<file path="src/rtl/transpose_output_scheduler_if.sv">
// Handshake bundle between Control Top and the transpose output scheduler.
//
// master : drain requester (Control Top / testbench)
//   start, num_cols, stall, abort -> scheduler
//   en_output, cur_col, busy, done <- scheduler
// slave  : the scheduler itself, sole driver of en_output
interface transpose_output_scheduler_if #(
  parameter int Dimension = 16,
  parameter int CNT_W     = 5
);
  logic                 start;
  logic [CNT_W-1:0]     num_cols;
  logic                 stall;
  logic                 abort;
  logic [Dimension-1:0] en_output;
  logic [3:0]           cur_col;
  logic                 busy;
  logic                 done;

  modport master (
    output start, num_cols, stall, abort,
    input  en_output, cur_col, busy, done
  );

  modport slave (
    input  start, num_cols, stall, abort,
    output en_output, cur_col, busy, done
  );
endinterface

</file>
<file path="src/rtl/transpose_output_scheduler.sv">
// Transpose output scheduler: drains the systolic array column by column.
//
// On an accepted start it walks a one-hot en_output from column 0 up to the
// latched column count, pausing while downstream stalls, then spends one
// cycle covering the output-sync latency and pulses done for one cycle.
//
// Ports:
//   clk    : clock
//   rst_n  : asynchronous active-low reset
//   bus    : slave side of transpose_output_scheduler_if
//            (start, num_cols, stall, abort in; en_output, cur_col,
//             busy, done out, all outputs registered)
module transpose_output_scheduler #(
  parameter int Dimension = 16,
  parameter int CNT_W     = 5
) (
  input  logic                          clk,
  input  logic                          rst_n,
  transpose_output_scheduler_if.slave   bus
);

  typedef enum logic [1:0] {IDLE, DRAIN, FLUSH, DONE} state_t;

  state_t               state_q;
  logic [CNT_W-1:0]     n_q;
  logic [CNT_W-1:0]     idx_q;
  logic [Dimension-1:0] en_q;
  logic [3:0]           col_q;
  logic                 busy_q;
  logic                 done_q;

  // Requested column count clamped to the physical array width; this is the
  // value n_q takes on an accepted start.
  logic [CNT_W-1:0]     n_d;
  assign n_d = (bus.num_cols > CNT_W'(Dimension)) ? CNT_W'(Dimension) : bus.num_cols;

  // idx_q always points at the next column still to be issued. The first
  // column is issued straight from IDLE, so DRAIN starts with idx_q = 1.
  // Once idx_q reaches n_q the last column is already on en_output and the
  // FSM moves to FLUSH regardless of stall.
  always_ff @(posedge clk or negedge rst_n) begin
    if (!rst_n) begin
      state_q <= IDLE;
      n_q     <= '0;
      idx_q   <= '0;
      en_q    <= '0;
      col_q   <= '0;
      busy_q  <= 1'b0;
      done_q  <= 1'b0;
    end else if (bus.abort) begin
      state_q <= IDLE;
      n_q     <= '0;
      idx_q   <= '0;
      en_q    <= '0;
      col_q   <= '0;
      busy_q  <= 1'b0;
      done_q  <= 1'b0;
    end else begin
      case (state_q)
        IDLE: begin
          en_q   <= '0;
          done_q <= 1'b0;
          busy_q <= 1'b0;
          if (bus.start) begin
            n_q    <= n_d;
            busy_q <= 1'b1;
            if (n_d == '0) begin
              state_q <= DONE;
              done_q  <= 1'b1;
            end else begin
              state_q <= DRAIN;
              en_q    <= Dimension'(1);
              col_q   <= '0;
              idx_q   <= CNT_W'(1);
            end
          end
        end

        DRAIN: begin
          if (idx_q == n_q) begin
            state_q <= FLUSH;
            en_q    <= '0;
          end else if (bus.stall) begin
            en_q <= '0;
          end else begin
            en_q  <= Dimension'(1) << idx_q;
            col_q <= idx_q[3:0];
            idx_q <= idx_q + CNT_W'(1);
          end
        end

        FLUSH: begin
          state_q <= DONE;
          done_q  <= 1'b1;
        end

        DONE: begin
          state_q <= IDLE;
          done_q  <= 1'b0;
          busy_q  <= 1'b0;
          col_q   <= '0;
          idx_q   <= '0;
        end

        default: begin
          state_q <= IDLE;
          en_q    <= '0;
          busy_q  <= 1'b0;
          done_q  <= 1'b0;
        end
      endcase
    end
  end

  assign bus.en_output = en_q;
  assign bus.cur_col   = col_q;
  assign bus.busy      = busy_q;
  assign bus.done      = done_q;

endmodule

</file>
<file path="src/flat_wrapper.sv">
// flat-port wrapper written by rule: the top's interface ports become plain ports
module transpose_output_scheduler_flat 
#(
  parameter int Dimension = 16,
  parameter int CNT_W     = 5
)
  (clk, rst_n, bus_start, bus_num_cols, bus_stall, bus_abort, bus_en_output, bus_cur_col, bus_busy, bus_done);
  transpose_output_scheduler_if #(.Dimension(Dimension), .CNT_W(CNT_W)) bus_i ();
  input  logic clk;
  input  logic rst_n;
  input wire logic [$bits(bus_i.start)-1:0] bus_start;
  input wire logic [$bits(bus_i.num_cols)-1:0] bus_num_cols;
  input wire logic [$bits(bus_i.stall)-1:0] bus_stall;
  input wire logic [$bits(bus_i.abort)-1:0] bus_abort;
  output wire logic [$bits(bus_i.en_output)-1:0] bus_en_output;
  output wire logic [$bits(bus_i.cur_col)-1:0] bus_cur_col;
  output wire logic [$bits(bus_i.busy)-1:0] bus_busy;
  output wire logic [$bits(bus_i.done)-1:0] bus_done;
  assign bus_i.start = bus_start;
  assign bus_i.num_cols = bus_num_cols;
  assign bus_i.stall = bus_stall;
  assign bus_i.abort = bus_abort;
  assign bus_en_output = bus_i.en_output;
  assign bus_cur_col = bus_i.cur_col;
  assign bus_busy = bus_i.busy;
  assign bus_done = bus_i.done;
  transpose_output_scheduler #(.Dimension(Dimension), .CNT_W(CNT_W)) u_core (.clk(clk), .rst_n(rst_n), .bus(bus_i));
endmodule
</file>
<file path="config.mk">
export PLATFORM = asap7
export DESIGN_NAME = transpose_output_scheduler_flat
export DESIGN_NICKNAME = d
export VERILOG_FILES = /design/src/rtl/transpose_output_scheduler_if.sv /design/src/rtl/transpose_output_scheduler.sv /design/src/flat_wrapper.sv
export SDC_FILE = /design/constraint.sdc
export NUM_CORES = 1
export LEC_CHECK = 0
export BUFFER_PORTS_ARGS = -buffer_cell BUFx2_ASAP7_75t_R
export CORE_UTILIZATION = 50
export CORNER = TC
export DETAILED_ROUTE_END_ITERATION = 10
export PLACE_DENSITY = 0.73
export SLEW_MARGIN = 20
export SYNTH_ARGS = -nofsm -noshare
export SYNTH_HDL_FRONTEND = slang
export SYNTH_SLANG_ARGS = --single-unit
</file>
<file path="constraint.sdc">
# times in ps, capacitances in fF
create_clock -name clk -period 540 [get_ports clk]
set_input_delay 54 -clock clk [delete_from_list [all_inputs] [get_ports clk]]
set_output_delay 54 -clock clk [all_outputs]
set_load 3 [all_outputs]
</file>
# After elaboration in Yosys (flattened, before gate mapping)
# Index checks and enable logic that the tools add are counted.
[classes]
add_sub_neg = 1
reduce_logical = 11
n_bitwise = 0
mul = 0
eq_ne = 9
muxes = 34
magnitude_cmp = 1
shift = 1
div = 0
[ops]
columns = ["op", "count"]
rows = [
  ["$mux 16", 4],
  ["$mux 5", 9],
  ["$pmux 16 s2", 1],
  ["$mux 4", 5],
  ["$shl 1x5->16 const A", 1],
  ["$pmux 5 s3", 1],
  ["$ne 3x3->1 const B", 4],
  ["$pmux 4 s3", 1],
  ["$mux 2", 4],
  ["$pmux 2 s4", 1],
  ["$reduce_bool 4->1", 2],
  ["$mux 1", 6],
  ["$reduce_bool 3->1", 2],
  ["$add 5x1->5 const B", 1],
  ["$eq 5x5->1", 1],
  ["$gt 5x5->1 const B", 1],
  ["$logic_not 5->1", 1],
  ["$reduce_and 5->1", 1],
  ["$eq 2x2->1 const B", 2],
  ["$reduce_and 2->1", 2],
  ["$reduce_bool 2->1", 2],
  ["$ne 3x2->1 const B", 1],
  ["$pmux 1 s3", 1],
  ["$eq 2x1->1 const B", 1],
  ["other kinds (2)", 2],
]
[totals]
ramBits = 0
input_bits = 10
mem_count = 0
out_inout_bits = 22
rom_bits = 0
latchBits = 0
regBits = 34
elab_cells = 64

# Logic depth before layout (Yosys ltp)
# Gate-level depths: netlist of run 1.
[logic_depth]
ltp_word = 7
depth_mapped = 7
ltp_nobuf = 5

# Worst setup path after synthesis of run 1
# Ideal clock, no wire load.
[synth_timing]
path_type = "reg2reg"
from = "register u_core.idx_q[3]"
to = "register u_core.en_q[10], in the netlist u_core.bus.en_output[10]"
synth_period_minus_slack_ps = 286.1
arrival_time_ps = 258.6
path_stages_with_launch = 7
path_buffers = 1
required_ps = 512.6
path_slack_ps = 253.9
setup_time_ps = 27.4
cell_sequence = "DFFASRHQNx1 INVx1 AO221x1 NOR3x1 BUFx2 OR3x1 OAI22x1"
[synth_between]
elab_chain_cells = 5
word_cells_on_any_way = 6
cone_classes = "eq/ne (1); shift (1); mux (4)"
[synth_rtl]
columns = ["element", "line", "rtl"]
rows = [
  ["start: declaration", "transpose_output_scheduler.sv:26", "logic [CNT_W-1:0] idx_q;"],
  ["start signal: assignment", "transpose_output_scheduler.sv:88", "idx_q <= idx_q + CNT_W'(1);"],
  ["$shl 1x5->16", "transpose_output_scheduler.sv:86", "en_q <= Dimension'(1) << idx_q;"],
  ["$mux 16", "transpose_output_scheduler.sv:83", "end else if (bus.stall) begin"],
  ["$mux 16 *", "transpose_output_scheduler.sv:80", "if (idx_q == n_q) begin"],
  ["$pmux 16 s2 *", "transpose_output_scheduler.sv:59", "case (state_q)"],
  ["$mux 16 *", "transpose_output_scheduler.sv:50", "end else if (bus.abort) begin"],
  ["end signal: assignment", "transpose_output_scheduler.sv:72", "en_q <= Dimension'(1);"],
  ["end signal: assignment", "transpose_output_scheduler.sv:86", ""],
  ["end: declaration", "transpose_output_scheduler.sv:27", "logic [Dimension-1:0] en_q;"],
]
# Mark *: on every way between the ends. The rest lies on a longest branch, timed or not.
# A chain may end at the register's enable or synchronous reset.

# Worst setup path after layout of run 1
[layout_timing]
from = "register u_core.state_q[1]"
to = "register u_core.en_q[11], in the netlist u_core.bus.en_output[11]"
[layout_between]
elab_chain_cells = 3
word_cells_on_any_way = 5
cone_classes = "eq/ne (1); mux (2); reduce/logical (2)"
[layout_rtl]
columns = ["element", "line", "rtl"]
rows = [
  ["start: declaration", "transpose_output_scheduler.sv:24", "state_t state_q;"],
  ["start signal: assignment", "transpose_output_scheduler.sv:43", "state_q <= IDLE;"],
  ["start signal: assignment", "transpose_output_scheduler.sv:51", "state_q <= IDLE;"],
  ["start signal: assignment", "transpose_output_scheduler.sv:68", "state_q <= DONE;"],
  ["$eq 2x1->1 or $logic_not 2->1 (tied branches)", "transpose_output_scheduler.sv:59", ""],
  ["$pmux 16 s2", "transpose_output_scheduler.sv:59", ""],
  ["$mux 16", "transpose_output_scheduler.sv:50", ""],
]
# Several ways; a longest one is shown, not always the timed one.

==> run metrics, run 1 <==
CTS tree=done; Fin. Hold Viols=0; routed len/inst=1.689 µm; clock period minus worst slack=373.8 ps; CP Capture Type=flip-flop; gr usage total=7.494%; global-route wire length before repair=847 µm; area grow syn2layout=19.61%; Synth area leader=DFFASRHQNx1; DRC Markers=0; Lkg Pwr=0.02064 µW; Crit Path Max Fanout=17; setup_tns=0 ps; final setup fails=0; Unique masters post-synth=29; Initial Utilization=52.55%; RSZ-0062 raised after global routing=no; Max Slew Vio Count=0; Starting DRT DRC Count=53; H-tree depth=2; total congestion overflow=0; post-detailed-route count of antenna-violating nets=0; Post-CTS Resized=0; final worst clock skew=4.782 ps; HPWL after DPL=368.7 µm; post-synthesis sequential area ratio=48.28%; vias=1,951; final worst-path cycle share=69.23%; drt first pass iters=4; # hold bufs at CTS=0; Cells after Synth=185; Core Area=50.80 µm²; latest clock arrival within the worst-skew pair=52 ps; Slew HR=54.16%; synthesized flop and latch total=34; Port Buffers=31; crit path kind=reg -> reg; die area=86.60 µm²; post-DR vias/cell=6.525; post-synth top area share=48.28%; Peak VDD IR=1112 µV; die width=9.306 µm; RePlAce Congestion=0.4998; Placed Cells=291; Netlist Area Pre-Place=26.70 µm²; Std-Cell Rows=26; largest cells by area after synthesis=DFFASRHQNx1 (48%), INVx1 (6.1%), OAI22x1 (4.9%), OAI21x1 (4.8%), OR3x1 (4.3%); Num CTS Buffers=5; status=finished, final reports clean; Die Height=9.306 µm; CTS Root Cell=BUFx2; most frequent cells in the layout=INVx1 (37), BUFx2 (37), DFFASRHQNx1 (34), TIEHIx1 (34), OR3x1 (13); ant diodes=0; TritonCTS Sinks=34; CTS clk-pin slew, worst paths=31 ps; worst-margin pin slew=146.7 ps; # IOs=32; Startpoint Class=flip-flop; postcts setup bufs=0; vias in the first global route=1,854; crit path DAT=422 ps; WL final=505 µm; R2R Setup Slk=166 ps; share of layout cells above drive strength 1=24.70%; largest net degree at the start of global routing=35; Clock Tree Buf Depth=2; fmax=2675 MHz; Synth Area per Inst=0.1443 µm²; non-filler cells in the finished layout=299; maxcap violations=0; Worst Path Required=588 ps; HP Class=in -> reg; PwrDens=5476 mW/mm²; Ys Warns=1; nets=256
-- cells in the mapped netlist, drive strengths merged --
cell type,count
AND2,5
AND3,3
AND4,1
AND5,1
AO21,4
AO221,4
AO32,6
AO33,2
AOI21,1
AOI211,1
BUF,10
DFFASRHQN,34
INV,38
NAND2,7
NOR2,4
NOR3,1
OA21,3
OA211,7
OAI21,11
OAI22,9
OR2,2
OR3,13
OR4,9
OR5,5
TIEHI,1
XOR2,3
-- logic make-up after synthesis --
family,after synthesis,share of synthesized area [%]
DFF,34,48.28
other,1,0.1638
xor gates and xnor gates,3,1.857
buffers and inverters,48,9.285
and+or+nand+nor,51,18.19
AOI/OAI and AO/OA,48,22.23
-- registers in the layout, summed over array words and instances (netlist names) --
| name | flops |
|---|---|
| u_core.bus.en_output | 16 |
| u_core.state_q | 2 |
| u_core.n_q | 5 |
| u_core.idx_q | 5 |
| u_core.bus.done | 1 |
| u_core.bus.cur_col | 4 |
| u_core.bus.busy | 1 |
-- worst paths after layout --
| check | startpoint | to | cells after the start |
|---|---|---|---|
| max | u_core.state_q[1] | u_core.bus.en_output[11] | 5 |
| min | bus_num_cols[2] | u_core.n_q[2] | 2 |
| max reg2reg | u_core.state_q[1] | u_core.bus.en_output[11] | 5 |
| min reg2reg | u_core.bus.en_output[4] | u_core.bus.en_output[4] | 1 |
| max in group asynchronous | rst_n | u_core.bus.en_output[15] | 1 |
| min in group asynchronous | rst_n | u_core.bus.en_output[7] | 1 |
-- final cells by class --
| type | instances | area (µm²) |
|---|---|---|
| clock buffer | 8 | 0.8165 |
| sequential | 34 | 12.89 |
| tie | 34 | 1.487 |
| fill | 297 | 18.87 |
| timing repair buffer | 31 | 2.260 |
| multi-input combinational | 102 | 11.28 |
| inverter | 38 | 1.677 |
| tap | 52 | 1.516 |
-- power by group --
part	internal [µW]	switching, µW
clock network	25.1	24.5
registers	51.6	11.0
logic	24.5	38.1
-- worst max-delay path, cell delays in order (launching register included) --
cell and delay [ps]:
DFFASRHQNx1 105, INVx2 41, OR3x1 73, OR4x1 66
AND5x1 41, AO33x2 41
-- metal layers --
metal / wire [µm] / GRT usage [%] / share of wire, %
M2: 193 / 16.17 / 38
M3: 254 / 15.27 / 50
M4: 44 / 2.766 / 8.7
M5: 13 / 2.349 / 2.6
M6: 0 / 0 / 0
M7: 0 / 0 / 0
-- metrics by stage --
stage	setup slack [ps]	hold slack (ps)	util, %	total power (µW)	cell area, µm²
global placement	174.8	56.49	61.25	125.7	31.11
CTS	167.2	16.82	62.86	174.7	31.93
detailed placement	170.8	56.94	61.25	125.9	31.11
finish	166.2	17.43	62.86	174.8	31.93
floorplan	253.9	32.84	-	118.9	28.14
global route	151.8	13.78	62.86	180.8	31.93
Note: power is estimated with default switching activity, not from simulation.
==> run 2: changes to the inputs <==
clock period = 370 ps   (was 540 ps; I/O delays follow)
==> run metrics, run 2 (same netlist as run 1, synthesis figures left out) <==
DRC Markers=0 (unchanged); clock period minus worst slack=302.8 ps (-71.08 ps); status=finished, final reports clean; largest net degree at the start of global routing=35 (unchanged); RSZ-0062 raised after global routing=no; routed len/inst=1.672 µm (-1.0%); Core Area=50.80 µm² (unchanged); Die Height=9.306 µm (unchanged); post-DR vias/cell=6.433 (-1.4%); gr usage total=7.456% (-0.038 points); CP Capture Type=flip-flop; Fin. Hold Viols=0 (unchanged); CTS tree=done; Critical-path top delay cell=DFFASRHQNx1; worst-path cell chain=INVx1 -> AO221x1 -> NOR3x1 -> OR3x1 -> OAI22x1; Num CTS Buffers=5 (unchanged); setup_tns=0 ps (unchanged); HP Class=in -> reg; R2R Setup Slk=67 ps (-99 ps); r2r worst-path depth=5 (unchanged); RePlAce Congestion=0.5261 (+5.3%); PnR worst setup slack=67.24 ps (-98.92 ps); Min-Delay Endpoint=u_core.n_q[3]; worst-margin pin slew=146.8 ps (+0.1403 ps); share of layout cells above drive strength 1=26.48% (+1.8 points); worst r2r src=u_core.idx_q[3]; drt first pass iters=3 (-1); M2 wire length=188 µm (-2.6%); vias in the first global route=1,806 (-2.6%); Max Slew Vio Count=0 (unchanged); M4 wire len=46 µm (+4.5%); post-detailed-route count of antenna-violating nets=0 (unchanged); CTS Root Cell=BUFx2; Placed Cells=296 (+1.7%); area grow syn2layout=20.64%; crit path kind=reg -> reg; maxcap violations=0 (unchanged); overall power=240.6 µW (+38%); fmax=3303 MHz (+23%); die width=9.306 µm (unchanged); nets=263 (+2.7%); hold path depth=2 (unchanged); Starting DRT DRC Count=55 (+3.8%); commonest non-fill, non-tap cell in the layout=BUFx2; final worst clock skew=4.039 ps (-0.7430 ps); total congestion overflow=0 (unchanged); Clock Tree Buf Depth=2 (unchanged); Std-Cell Rows=26 (unchanged); Startpoint Class=flip-flop; H-tree depth=2 (unchanged); vias=1,962 (+0.56%); most frequent cells in the layout=BUFx2 (40), INVx1 (37), DFFASRHQNx1 (34), TIEHIx1 (34), OR3x1 (13); non-filler cells in the finished layout=305 (+2.0%); Worst Path Required=401 ps (-187 ps); final worst-path cycle share=81.83% (+13 points); PwrDens=7470 mW/mm² (+36%); Crit Reg-Reg Endpoint=u_core.bus.en_output[2]; WL final=510 µm (+0.99%); max FFs per register=16 (unchanged); WHS=2.253 ps (-15.18 ps); global-route wire length before repair=839 µm (-0.94%); # hold bufs at CTS=0 (unchanged); ant diodes=0 (unchanged); Hold Startpoint=bus_num_cols[3]; crit path DAT=334 ps (-88 ps); max incr delay on CP=79 ps (-26 ps); Peak VDD IR=1739 µV (+56%); CTS clk-pin slew, worst paths=29 ps (-2 ps); # IOs=32 (unchanged); Port Buffers=31 (unchanged); Crit Path Max Fanout=15 (-2); latest clock arrival within the worst-skew pair=51 ps (about the same); postcts setup bufs=0 (unchanged); HPWL after DPL=380.8 µm (+3.3%); M3 wire length=259 µm (+2.0%); final setup fails=0 (unchanged); TritonCTS Sinks=34 (unchanged); Lkg Pwr=0.02116 µW (+2.5%); Initial Utilization=52.55% (unchanged); Post-CTS Resized=0 (unchanged); die area=86.60 µm² (unchanged); dpl ws=70.99 ps (-99.77 ps); Slew HR=54.12% (about the same)
## run 2: changes by cell type in the layout (fill, tap and decap cells not counted), sizes merged
cell,delta
BUF,+6
## run 2: cell type report
| cell class | instances | area (µm²) |
|---|---|---|
| clock buffers | 7 | 0.5103 |
| well taps | 52 | 1.516 |
| fillers | 292 | 18.59 |
| flip-flops and latches | 34 | 12.89 |
| repair buffers | 38 | 2.843 |
| inverters | 38 | 1.677 |
| multi-input cells | 102 | 11.28 |
| tie cells | 34 | 1.487 |
## run 2: how the worst max path moves through the flow
stage | slack [ps] | to | from
3_5_place_dp | 71 | u_core.bus.en_output[5] | u_core.idx_q[3]
5_1_grt | 58 | u_core.bus.en_output[2] | u_core.idx_q[3]
4_1_cts | 69 | u_core.bus.en_output[2] | u_core.idx_q[3]
2_1_floorplan | 84 | u_core.bus.en_output[10] | u_core.idx_q[3]
6_report | 67 | u_core.bus.en_output[2] | u_core.idx_q[3]
3_3_place_gp | 74 | u_core.bus.en_output[5] | u_core.idx_q[3]
## run 2: per-stage QoR
step,area (µm²),utilization [%]
4_1_cts,32.06,63.12
6_report,32.21,63.40
3_3_place_gp,31.55,62.11
5_1_grt,32.21,63.40
2_1_floorplan,28.14,-
3_5_place_dp,31.55,62.11
## run 2: worst max-delay path, delay by kind of cell, from the launching register on
family,cells,cell delay (ps)
and+or+nand+nor,2,108
AOI/OAI and AO/OA,2,61
DFF,1,79
buffers and inverters,1,34
## run 2: per-layer routing
layer	GRT usage (%)	vias to the layer above	share of wire [%]
M1	-	751	-
M2	16.17	1086	37
M3	15.02	106	51
M4	2.954	19	9.0
M5	2.252	0	3.1
M6	0	0	0
M7	0	-	0
## run 2: where the power goes
| group | internal (µW) | leakage (µW) | total (µW) | switching, µW |
|---|---|---|---|---|
| sequential | 75.3 | 0.00489 | 83.2 | 7.89 |
| combinational | 39.6 | 0.0158 | 105 | 65.3 |
| clock | 19.1 | 0.000477 | 52.5 | 33.4 |
==> run 3: changes to the inputs <==
ABC_AREA = 1   (was not set)
PLACE_DENSITY = 0.72   (was 0.73)
clock period = 300 ps   (was 370 ps; I/O delays follow)
==> run metrics, run 3 <==
Core Area=58.38 µm² (+15%); Crit Reg-Reg Endpoint=u_core.bus.en_output[5]; most frequent cells in the layout=INVx1 (44), NAND2x1 (44), BUFx2 (42); post-synth top area share=42.73% (-5.6 points); Synth Area per Inst=0.1347 µm² (-6.7%); CTS Root Cell=BUFx2; vias in the first global route=1,938 (+7.3%); ant diodes=0 (unchanged); setup_tns=0 ps (unchanged); TritonCTS Sinks=34 (unchanged); Post-CTS Resized=0 (unchanged); vias=2,056 (+4.8%); H-tree depth=2 (unchanged); drt first pass iters=2 (-1); Area after DPL=35.40 µm² (+12%); worst r2r src=u_core.idx_q[4]; HPWL after DPL=400.2 µm (+5.1%); # hold bufs at CTS=5 (+5); Clock Tree Buf Depth=2 (unchanged); HP Class=in -> async; final worst clock skew=4.539 ps (+0.5003 ps); CP startpoint=u_core.idx_q[4]; Cells after Synth=224 (+21%); r2r worst-path depth=6 (+1); CP Capture Type=flip-flop; latest clock arrival within the worst-skew pair=51 ps (about the same); Crit Path Max Fanout=6 (-9); Std-Cell Rows=28 (+7.7%); Max Slew Vio Count=0 (unchanged); global-route wire length before repair=884 µm (+5.4%); area grow syn2layout=21.27%; share of layout cells above drive strength 1=23.84% (-2.6 points); Synth area leader=DFFASRHQNx1; die area=95.39 µm² (+10%); RSZ-0062 raised after global routing=no; CTS tree=done; crit path DAT=306 ps (-28 ps); R2R Setup Slk=26 ps (-41 ps); CP endpoint=u_core.bus.en_output[5]; routed len/inst=1.447 µm (-13%); maxcap violations=0 (unchanged); post-DR vias/cell=5.743 (-11%); max FFs per register=16 (unchanged); postcts setup bufs=0 (unchanged); Lkg Pwr=0.02514 µW (+19%); total congestion overflow=0 (unchanged); filler cell count=330 (+13%); dpl ws=27.06 ps (-43.93 ps); Port Buffers=31 (unchanged); share of flip-flops with an asynchronous set or reset=100.0% (unchanged); DRC Markers=0 (unchanged); Die Height=9.767 µm (+5.0%); final worst-path cycle share=91.37% (+9.5 points); Starting DRT DRC Count=23 (-58%); WL final=518 µm (+1.6%); final setup fails=0 (unchanged); nets=311 (+18%); post-detailed-route count of antenna-violating nets=0 (unchanged); PnR worst setup slack=25.90 ps (-41.33 ps); CTS clk-pin slew, worst paths=33 ps (+4 ps); Slew HR=52.57% (-1.5 points); gr usage total=7.116% (-0.34 points); fmax=3648 MHz (+10%); post-synthesis sequential area ratio=42.73% (-5.6 points); worst-margin pin slew=151.8 ps (+4.956 ps); die width=9.767 µm (+5.0%); clock period minus worst slack=274.1 ps (-28.67 ps); top_reg_cell synth=DFFASRHQNx1; status=finished, final reports clean; largest net degree at the start of global routing=35 (unchanged); crit path kind=reg -> reg; Initial Utilization=51.67% (-0.88 points); PwrDens=11,030 mW/mm² (+48%); largest cells by area after synthesis=DFFASRHQNx1 (43%), NAND2x1 (13%), OAI21x1 (10%), INVx1 (6.4%), NOR2x1 (2.9%); Netlist Area Pre-Place=30.17 µm² (+13%); Peak VDD IR=3109 µV (+79%); Ys Warns=1 (unchanged); Num CTS Buffers=5 (unchanged); post-route design area=36.58 µm² (+14%); # IOs=32 (unchanged); Worst Path Required=332 ps (-69 ps); Unique masters post-synth=27 (-6.9%); synthesized flop and latch total=34 (unchanged); Startpoint Class=flip-flop; RePlAce Congestion=0.5480 (+4.2%); Fin. Hold Viols=0 (unchanged); Post-synth top cells=INVx1 (44), NAND2x1 (44), DFFASRHQNx1 (34), OAI21x1 (27), NOR2x1 (10)
run 3: cell count changes after synthesis, sizes merged, moves of 7 or more:
cell,previous run,this run
INV,38,48
OR4,9,1
OA211,7,0
OAI21,11,27
OR3,13,5
NAND2,7,46
NOR2,4,14
OAI22,9,2
run 3: stage by stage:
| step | util [%] | cells | total power [µW] | hold WS, ps |
|---|---|---|---|---|
| global route | 62.66 | 358 | 418.4 | 1.596 |
| floorplan | - | 257 | 283.8 | 8.837 |
| CTS | 62.66 | 358 | 404.0 | 2.869 |
| finish | 62.66 | 358 | 403.7 | 1.209 |
| global placement | 60.64 | 345 | 314.8 | 58.99 |
| detailed placement | 60.64 | 345 | 315.5 | 58.53 |
run 3: critical path: stages (launching register included):
cell	delay, ps
DFFASRHQNx1	86
XNOR2x2	47
NAND3x1	21
NOR2x1	23
NOR2x2	24
NAND2x1	33
OAI21x1	20
run 3: kinds of logic (layout without fill, tap and decap cells):
| group | Yosys count | in the layout | share of synthesized area [%] |
|---|---|---|---|
| other cells | 1 | 34 | 0.1450 |
| flops | 34 | 34 | 42.73 |
| xor+xnor | 7 | 7 | 3.722 |
| buf+inv | 54 | 99 | 9.618 |
| simple gates | 82 | 82 | 26.39 |
| compound gates | 46 | 46 | 17.40 |
run 3: final cells by class:
cell class / instances / area [µm²] / share of cell area (%)
sequential: 34 / 12.89 / 35.23
multi-input combinational: 135 / 14.33 / 39.18
tap: 56 / 1.633 / 4.464
tie: 34 / 1.487 / 4.065
inverter: 48 / 2.187 / 5.978
clock buffer: 8 / 0.8165 / 2.232
timing repair buffer: 43 / 3.237 / 8.848
run 3: how the worst min path moves through the flow:
stage | slack [ps] | startpoint | end
after floorplan | 9 | rst_n | u_core.bus.busy
final | 1 | rst_n | u_core.bus.en_output[9]
after global routing | 2 | rst_n | u_core.bus.en_output[13]
after CTS | 3 | rst_n | u_core.bus.en_output[9]
after detailed placement | 59 | u_core.bus.en_output[0] | u_core.bus.en_output[0]
after global placement | 59 | bus_num_cols[0] | u_core.n_q[0]
run 3: layer usage:
metal	vias up	GRT usage [%]	wire length, µm
M4	21	2.868	46
M5	0	2.067	15
M6	0	0	0
M7	-	0	0
M1	817	-	-
M3	98	13.53	248
M2	1120	16.45	209
run 3: report_power, final:
part	switching [µW]	internal [µW]	leakage (µW)
Sequential	13.6	104	0.00492
Combinational	128	68.5	0.0193
Clock	44.7	45.2	0.000955
Total	186	218	0.0251
